--- config.mk ---
export PLATFORM = ihp-sg13g2
export DESIGN_NAME = msk_unmask_reader
export DESIGN_NICKNAME = d
export VERILOG_FILES = /design/src/rtl/msk_unmask_reader.sv
export SDC_FILE = /design/constraint.sdc
export NUM_CORES = 1
export LEC_CHECK = 0
export BUFFER_PORTS_ARGS = -buffer_cell sg13g2_buf_2
export CAP_MARGIN = 5
export CELL_PAD_IN_SITES_DETAIL_PLACEMENT = 2
export CELL_PAD_IN_SITES_GLOBAL_PLACEMENT = 2
export CORE_AREA = 24 24 87 90
export CTS_BUF_LIST = sg13g2_buf_4 sg13g2_buf_8
export DETAILED_ROUTE_END_ITERATION = 12
export DIE_AREA = 0 0 111 114
export PLACE_DENSITY_LB_ADDON = 0.1
export SLEW_MARGIN = 20
export SYNTH_ARGS = -nofsm -noshare
export SYNTH_HDL_FRONTEND = slang
export SYNTH_SLANG_ARGS = --single-unit
export TNS_END_PERCENT = 50
--- constraint.sdc ---
create_clock -name clk -period 0.8 [get_ports clk]
set_input_delay 0.16 -clock clk [delete_from_list [all_inputs] [get_ports clk]]
set_output_delay 0.16 -clock clk [all_outputs]
set_load 0.05 [all_outputs]
--- src/rtl/msk_unmask_reader.sv ---
// Share-serial unmasking reader: folds one share per cycle into acc.
// Optional build macro: MSK_UNMASK_ZEROIZE_EN (wipe buf/acc on handoff).
`ifndef DEFAULTSHARES
`define DEFAULTSHARES 2
`endif

module msk_unmask_reader #(
  parameter int d     = `DEFAULTSHARES,
  parameter int count = 1
) (
  input  logic               clk,
  input  logic               rst,
  input  logic [count*d-1:0] in_data,
  input  logic               in_valid,
  output logic               in_ready,
  output logic [count-1:0]   out_data,
  output logic               out_valid,
  input  logic               out_ready
);

  localparam int KW = $clog2(d);
  localparam logic [KW-1:0] KLAST = KW'(d - 1);

  typedef enum logic [1:0] {
    IDLE,
    ACC,
    OUT
  } state_e;

  state_e             state_q;
  logic [count*d-1:0] buf_q;
  logic [count-1:0]   acc_q;
  logic [count-1:0]   acc_d;
  logic [KW-1:0]      k_q;

  // Only share k of each bit is muxed into the XOR this cycle.
  always_comb begin
    acc_d = acc_q;
    for (int i = 0; i < count; i++) begin
      for (int j = 0; j < d; j++) begin
        if (k_q == KW'(j)) begin
          acc_d[i] = acc_q[i] ^ buf_q[i*d+j];
        end
      end
    end
  end

  always_ff @(posedge clk) begin
    if (rst) begin
      state_q <= IDLE;
      buf_q   <= '0;
      acc_q   <= '0;
      k_q     <= '0;
    end else begin
      unique case (state_q)
        IDLE: begin
          if (in_valid) begin
            buf_q   <= in_data;
            acc_q   <= '0;
            k_q     <= '0;
            state_q <= ACC;
          end
        end
        ACC: begin
          acc_q <= acc_d;
          if (k_q == KLAST) begin
            state_q <= OUT;
          end else begin
            k_q <= k_q + 1'b1;
          end
        end
        OUT: begin
          if (out_ready) begin
            state_q <= IDLE;
`ifdef MSK_UNMASK_ZEROIZE_EN
            buf_q   <= '0;
            acc_q   <= '0;
`endif
          end
        end
        default: begin
          state_q <= IDLE;
        end
      endcase
    end
  end

  assign in_ready  = (state_q == IDLE);
  assign out_valid = (state_q == OUT);

`ifdef MSK_UNMASK_ZEROIZE_EN
  // Partial sums in ACC never reach the port.
  assign out_data = out_valid ? acc_q : '0;
`else
  assign out_data = acc_q;
`endif

endmodule
==> flow_summary.yaml, run 1 <==
outcome:
  status: "finished, final reports clean"
sta:
  worst_slew_margin_rel_pct: 95.39
  drv_fanout: 0
  layout_min_cycle_time_ps: 767.6
  worstMarginPinSlew_ps: 115.5
  hold_viol: 0
  fin_crit_sh_pct: 95.95
  max_freq_ghz: 1.303
  fin_skew_ps: 1.416
  setup_violations: 0
  finalMaxSlewViolations: 0
detailed_routing:
  dr_wl_metal3_um: 671
  first_pass_iters: 2
  route.detailed.drc: 0
  wl_metal2_um: 636
  ant_nets: 0
  drt_wl_total_um: 1307
  drtIter0Drc: 8
  metal4WireLength_um: 0
  vias_per_cell: 5.018
  avgRoutedWirePerCell_um: 23.34
  vias: 281
power:
  pwr-share-clk_pct: 29.2
  power_frac_comb_pct: 11.0
  p_sw_share_pct: 17.97
  power_w: 0.0007370
  ir_drop_mv: 3.394
  power_frac_seq_pct: 59.8
  power.switching_w: 0.0001324
  p_per_area_mw_per_mm2: 933.7
  p_int_w: 0.0006044
  power.leakage_nw: 185.5
global_route:
  grt_start_max_net_pins: 9
  grt_use_total_pct: 1.586
  grt_pass1_vias: 328
  grt_first_pass_wirelength_um: 2001
  grt_overflow: 0
  antenna_found_initial: 0
setup_path:
  rr_startpoint: "k_q"
  worstSetupPathType: "reg -> out"
  critPathRequiredTime_ps: 640
  start_kind: "flop"
  end_kind: "output pin"
  cp_max_fo: 6
  worstPathArrival_ps: 610
  critPathLaunch: "state_q[1]"
synthesis:
  syn_inst: 36
  ys.warnings.count: 1
  yosysUniqueCellTypes: 18
  syn_area_per_cell_um2: 16.58
  synthesis.area_um2: 596.9
  seq_area_frac_synth_pct: 49.24
  ys_ff_latch: 6
worst_hold_path:
  hp-class: "in -> reg"
  min-delay-start: "in_data[1]"
cts:
  cts_tree: "built"
  cts_buffer_depth: 2
  path_clk_slew_ps: 30
  hold_buffers: 0
  cts-buffers-inserted: 3
  root_buffer: "buf_4"
  clkLatencyLatePin_ps: 160
  cts_sinks: 6
  htree_levels: 1
floorplan:
  dieHeight_um: 114
  ioPinCount: 9
  start_util_pct: 15.70
  fp-row-count: 16
  tap_cells: 0
  die_area_mm2: 0.01265
  coreArea_mm2: 0.003803
  die_w_um: 111
flow_run:
  maxCapViolCount: 0
layout:
  syn2layout_area_growth_pct: 32.22
  final_layout_size_suffix_gt1_share_pct: 28.57
  nets: 64
  diodes: 0
  instances_no_fill: 56
placed_design:
  io_buffers: 8
  placed_cells: 49
  finalWeightedCongestion: 0.4750
  hpwl_um: 1066
[routing by layer]
| layer | vias to the layer above | GRT usage, % | share of wire, % |
|---|---|---|---|
| Metal5 | - | 0 | 0 |
| Metal4 | 0 | 0 | 0 |
| Metal3 | 0 | 2.728 | 51 |
| Metal2 | 121 | 3.741 | 49 |
| Metal1 | 160 | - | - |
[final cells by class]
class                      instances  area (um2)
tie                                6       43.55
fill                             304        3014
clock buffer                       3       43.55
multi-input combinational         26       264.9
timing repair buffer              13       128.8
sequential                         6       297.6
inverter                           2       10.89
[worst max-delay path: stages, from the launching register on]
cell	delay, ps
dfrbpq_2	200
nor2b_2	140
buf_8	110
[logic make-up after synthesis]
| group | synth area share, % |
|---|---|
| simple gates | 26.45 |
| flops | 49.24 |
| mux | 6.383 |
| other cells | 1.216 |
| buf+inv | 5.775 |
| compound gates | 10.94 |
[metrics by stage]
| stage | util [%] | hold slack [ps] | setup TNS (ps) | cell area (um2) | setup WS [ps] |
|---|---|---|---|---|---|
| 2_1_floorplan | - | 212.7 | 0 | 636.9 | 19.59 |
| 3_3_place_gp | 18.23 | 312.1 | 0 | 693.1 | 68.97 |
| 3_5_place_dp | 18.23 | 302.7 | 0 | 693.1 | 53.98 |
| 4_1_cts | 20.18 | 176.5 | -11.52 | 767.5 | -11.52 |
| 5_1_grt | 20.75 | 191.1 | -22.25 | 789.3 | -15.35 |
| 6_report | 20.75 | 179.0 | 0 | 789.3 | 32.39 |
[final timing paths]
path,slack (ps),end,cells past startpoint
max reg2reg,90,out_data,3
min reg2reg,280,state_q[0],1
min,180,buf_q[1],3
max,30,out_valid,2
[flip-flops by register name (all words and copies together), names as in the netlist]
| name | flops |
|---|---|
| state_q | 2 |
| out_data | 1 |
| buf_q | 2 |
| k_q | 1 |
[cells in the mapped netlist]
cell type  count  area (um2)
dfrbpq_1       6       293.9
nor2_1         5       36.29
a21oi_1        3       27.22
nor2b_1        3       27.22
o21ai_1        3       27.22
inv_1          2       10.89
nand3_1        2       18.14
nand3b_1       2       25.40
a22oi_1        1       10.85
buf_8          1       23.59
mux2_1         1       18.14
mux2_2         1       19.96
nand2_1        1       7.258
nand2b_1       1       9.072
nor2b_2        1       12.70
nor3_1         1       9.072
or3_1          1       12.70
tiehi          1       7.258
[timing repair]
action | CTS | global route
gates resized for setup | 5 | 0
setup buffers | 1 | 3
endpoints found under the setup margin | 2 | 1
[layout by cell type, fill, tap and decap left out, types with 2 or more instances in the layout]
master,netlist,final
a21oi_1,3,3
buf_1,0,5
buf_2,0,6
buf_4,0,4
dfrbpq_1,6,4
dfrbpq_2,0,2
inv_1,2,2
nand3_1,2,2
nand3b_1,2,2
nor2_1,5,5
nor2b_1,3,2
nor2b_2,1,2
o21ai_1,3,3
tiehi,1,6
[power groups by stage]
stage          Combinational [W]  Clock (W)  Sequential [W]
2_1_floorplan          0.0000593          0        0.000439
3_3_place_gp           0.0000766          0        0.000443
3_5_place_dp           0.0000754          0        0.000444
4_1_cts                0.0000801   0.000223        0.000442
5_1_grt                0.0000896   0.000238        0.000442
6_report               0.0000814   0.000215        0.000440
Note: power is estimated with default switching activity, not from simulation.
==> run 2, diff against run 1 <==
CORE_AREA = 25 25 88 91   (was 24 24 87 90)
DIE_AREA = 0 0 113 116   (was 0 0 111 114)
clock period = 0.9 ns   (was 0.8 ns; I/O delays follow)
==> run 2 against run 1 <==
Against the previous run: die area up 3.6%; core utilization down 2.2 points; sequential cell count unchanged; clock power down 12%; sequential power down 11%; clock skew down 1.2 ps; combinational power down 18%; first-iteration DRC count up 140%; register-to-register slack better by 100 ps; setup slack better by 42 ps; critical path type unchanged; largest power group unchanged; hold slack better by 23 ps; sequential share of layout area up 2.1 points.
==> flow_summary.yaml, run 2 (same netlist as run 1, synthesis figures left out) <==
outcome:
  status: "finished, final reports clean"
sta:
  holdWs_ps: 201.7
  setup_violations: 0
  fin_skew_ps: 0.2526
  layout_min_cycle_time_ps: 825.3
  worstMarginPinSlew_ps: 143.1
  finalSetupTns_ps: 0
  worst_slew_margin_rel_pct: 94.29
  fin_crit_sh_pct: 91.70
  hold_viol: 0
  drv_fanout: 0
  max_freq_ghz: 1.212
  rsz0062_at_grt: "false"
  finalMaxSlewViolations: 0
  worst_slack_ps: 74.67
cts:
  cts_buffer_depth: 2
  clkLatencyLatePin_ps: 160
  cts_tree: "built"
  cts_resized: 1
  cts_setup_buffers: 0
  root_buffer: "buf_4"
  cts_sinks: 6
  path_clk_slew_ps: 30
  hold_buffers: 0
  htree_levels: 1
  cts-buffers-inserted: 3
flow_run:
  maxCapViolCount: 0
global_route:
  grt_use_total_pct: 1.573
  antenna_found_initial: 0
  grt_pass1_vias: 331
  grt_overflow: 0
  grt_first_pass_wirelength_um: 2138
  grt_start_max_net_pins: 9
worst_hold_path:
  hold_path_end: "buf_q[0]"
  hold_depth: 2
  min-delay-start: "rst"
  hp-class: "in -> reg"
layout:
  multi_input_area_um2: 264.9
  syn2layout_area_growth_pct: 24.62
  nets: 60
  top_regs: "buf_q (2), state_q (2)"
  regArea_um2: 295.7
  layout_commonest_cell: "buf_2"
  final_util_pct: 18.55
  diodes: 0
  fillers: 305
  final_layout_size_suffix_gt1_share_pct: 28.85
  layout_common_cells: "buf_2, tiehi, nor2_1, dfrbpq_1, buf_4"
detailed_routing:
  metal4WireLength_um: 0
  wl_metal2_um: 737
  vias: 273
  avgRoutedWirePerCell_um: 24.10
  route.detailed.drc: 0
  drt_wl_total_um: 1253
  first_pass_iters: 2
  ant_nets: 0
  drtIter0Drc: 19
  vias_per_cell: 5.250
  dr_wl_metal3_um: 516
setup_path:
  critPathRequiredTime_ps: 720
  reg2reg_slack_ps: 190
  cp_max_fo: 7
  worstPathArrival_ps: 650
  start_kind: "flop"
  worstReg2RegEnd: "out_data"
  path_delay_family: "flip-flops"
  cp_cell_sequence: "nor2b_2 -> buf_4"
  cp_slowest_stage_delay_ps: 220
  end_kind: "output pin"
  rr_startpoint: "k_q"
  cp.buffers_inverters: 1
  critPathSlowestCell: "dfrbpq_2"
  worstSetupPathType: "reg -> out"
  ff2ff_path_depth: 3
floorplan:
  ioPinCount: 9
  die_w_um: 113
  coreArea_mm2: 0.004010
  tap_cells: 0
  die_area_mm2: 0.01311
  dieHeight_um: 116
  start_util_pct: 14.89
  fp-row-count: 17
placed_design:
  post-place-ws_ps: 171.9
  finalWeightedCongestion: 0.4792
  io_buffers: 8
  hpwl_um: 1043
power:
  power.leakage_nw: 204.2
  power_w: 0.0006456
  ir_drop_mv: 1.884
  p_per_area_mw_per_mm2: 867.9
## run 2: where the power goes
group	internal [W]	switching (W)
combinational	0.0000308	0.0000358
clock	0.000121	0.0000672
sequential	0.000380	0.0000105
## run 2: cell type report
class                           count  share of cell area (%)
Sequential cell                     6                   39.76
Multi-Input combinational cell     26                   35.61
Timing Repair Buffer                9                   11.46
Clock buffer                        3                   5.854
Tie cell                            6                   5.854
Inverter                            2                   1.463
## run 2: stage by stage
step           area (um2)  cells
2_1_floorplan       636.9     41
3_3_place_gp        693.1     49
3_5_place_dp        693.1     49
4_1_cts             742.1     52
5_1_grt             743.9     52
6_report            743.9     52
## run 2: metal layers
| metal | vias up | GRT usage (%) | part of all wire, % |
|---|---|---|---|
| Metal2 | 120 | 4.360 | 59 |
| Metal4 | 0 | 0 | 0 |
| Metal5 | - | 0 | 0 |
| Metal1 | 153 | - | - |
| Metal3 | 0 | 2.156 | 41 |
## run 2: worst max-delay path by stage
stage                     startpoint          to  slack (ps)  cells past startpoint
final                     state_q[1]   out_valid          70                      2
after global routing      state_q[1]   out_valid          30                      2
after CTS                 state_q[1]   out_valid           7                      2
after detailed placement  state_q[1]   out_valid         170                      2
after global placement           k_q    out_data         180                      3
after floorplan           state_q[1]  state_q[1]         120                      3
## run 2: worst register-to-register path, stage delays in order (launching register included)
cell,delay (ps)
dfrbpq_1,220
mux2_1,190
or3_1,150
nand3_1,40
==> run 3, diff against run 2 <==
GPL_ROUTABILITY_DRIVEN = 0   (was not set)
clock period = 0.8 ns   (was 0.9 ns; I/O delays follow)
==> run 3 against run 2 <==
Against the previous run: critical endpoint unchanged; sequential cell count is the same; clock skew is essentially flat; die area is the same; count of clock-buffer cells in the layout is the same; via count grew 5.5%; critical path depth is the same; final area grew 5.1%.
==> flow_summary.yaml, run 3 (same netlist as run 1, synthesis figures left out) <==
outcome:
  status: "finished, final reports clean"
cts:
  cts_tree: "built"
  root_buffer: "buf_4"
  htree_levels: 1
  path_clk_slew_ps: 30
  hold_buffers: 0
  cts_sinks: 6
  clkLatencyLatePin_ps: 160
  cts_buffer_depth: 2
  cts-buffers-inserted: 3
setup_path:
  end_kind: "output pin"
  cp_cell_sequence: "nor2b_2 -> buf_8"
  worstSetupPathType: "reg -> out"
  path_delay_family: "flip-flops"
  cp.buffers_inverters: 1
  worstPathArrival_ps: 600
  critPathSlowestCell: "dfrbpq_2"
  start_kind: "flop"
  cp_slowest_stage_delay_ps: 200
  cp_max_fo: 4
  critPathRequiredTime_ps: 640
layout:
  layout_common_cells: "tiehi, buf_2, nor2_1"
  top_regs: "buf_q (2), state_q (2)"
  nets: 63
  fillers: 312
  diodes: 0
  final_layout_size_suffix_gt1_share_pct: 29.09
  syn2layout_area_growth_pct: 31.00
  regArea_um2: 297.6
  multi_input_area_um2: 264.9
floorplan:
  ioPinCount: 9
  die_w_um: 113
  tap_cells: 0
  fp-row-count: 17
  die_area_mm2: 0.01311
  coreArea_mm2: 0.004010
  start_util_pct: 14.89
  dieHeight_um: 116
placed_design:
  hpwl_um: 1071
  post-place-ws_ps: 70.21
  io_buffers: 8
global_route:
  grt_pass1_vias: 311
  grt_first_pass_wirelength_um: 2023
  grt_start_max_net_pins: 9
  grt_overflow: 0
  antenna_found_initial: 0
  grt_use_total_pct: 1.558
sta:
  fin_skew_ps: 0.1441
  max_freq_ghz: 1.313
  layout_min_cycle_time_ps: 761.7
  setup_violations: 0
  hold_viol: 0
  worstMarginPinSlew_ps: 114.9
  finalMaxSlewViolations: 0
  worst_slew_margin_rel_pct: 95.42
  drv_fanout: 0
  rsz0062_at_grt: "true"
  fin_crit_sh_pct: 95.21
  worst_slack_ps: 38.35
worst_hold_path:
  hp-class: "in -> reg"
detailed_routing:
  vias: 288
  vias_per_cell: 5.236
  drtIter0Drc: 12
  first_pass_iters: 2
  drt_wl_total_um: 1377
  route.detailed.drc: 0
  avgRoutedWirePerCell_um: 25.04
  ant_nets: 0
flow_run:
  maxCapViolCount: 0
power:
  ir_drop_mv: 2.249
  power_w: 0.0007385
  p_per_area_mw_per_mm2: 944.3
  power.leakage_nw: 200.4
[run 3: changes by cell type in the layout (fill, tap and decap cells not counted), sizes merged]
| cell | previous run | this run |
|---|---|---|
| buf | 12 | 15 |
[run 3: power by group]
group	internal (W)	switching, W
logic	0.0000389	0.0000431
registers	0.000428	0.0000119
clock network	0.000137	0.0000793
[run 3: worst paths after layout]
check                                start         to  slack, ps  depth (start not counted)
worst min register to register    buf_q[0]   buf_q[0]        310                          2
worst max register to register  state_q[1]   buf_q[1]         60                          4
worst max-delay path            state_q[1]  out_valid         40                          2
worst min-delay path                   rst   buf_q[0]        180                          2
[run 3: repair_timing]
item                       CTS  global route
setup buffers                1             2
hold endpoints to repair     0             0
gates cloned                 0             0
setup endpoints to repair    2             2
resized for setup            5             0
[run 3: through the flow]
stage	hold slack [ps]	util [%]	instances	area [um2]	setup TNS, ps
after floorplan	212.7	-	41	636.9	0
after global placement	309.3	17.29	49	693.1	0
after detailed placement	308.3	17.29	49	693.1	0
after CTS	180.0	19.14	53	767.5	-4.276
after global routing	184.4	19.50	55	782.0	0
final	178.7	19.50	55	782.0	0
[run 3: cell type report]
type                            count  area share, %
Sequential cell                     6          38.05
Multi-Input combinational cell     26          33.87
Timing Repair Buffer               12          15.55
Clock buffer                        3          5.568
Tie cell                            6          5.568
Inverter                            2          1.392
[run 3: metal layers]
layer   up-vias  track usage [%]  routed length [um]
Metal5        -                0                   0
Metal3        0            2.016                 537
Metal4        0                0                   0
Metal2      128            4.466                 839
Metal1      160                -                   -
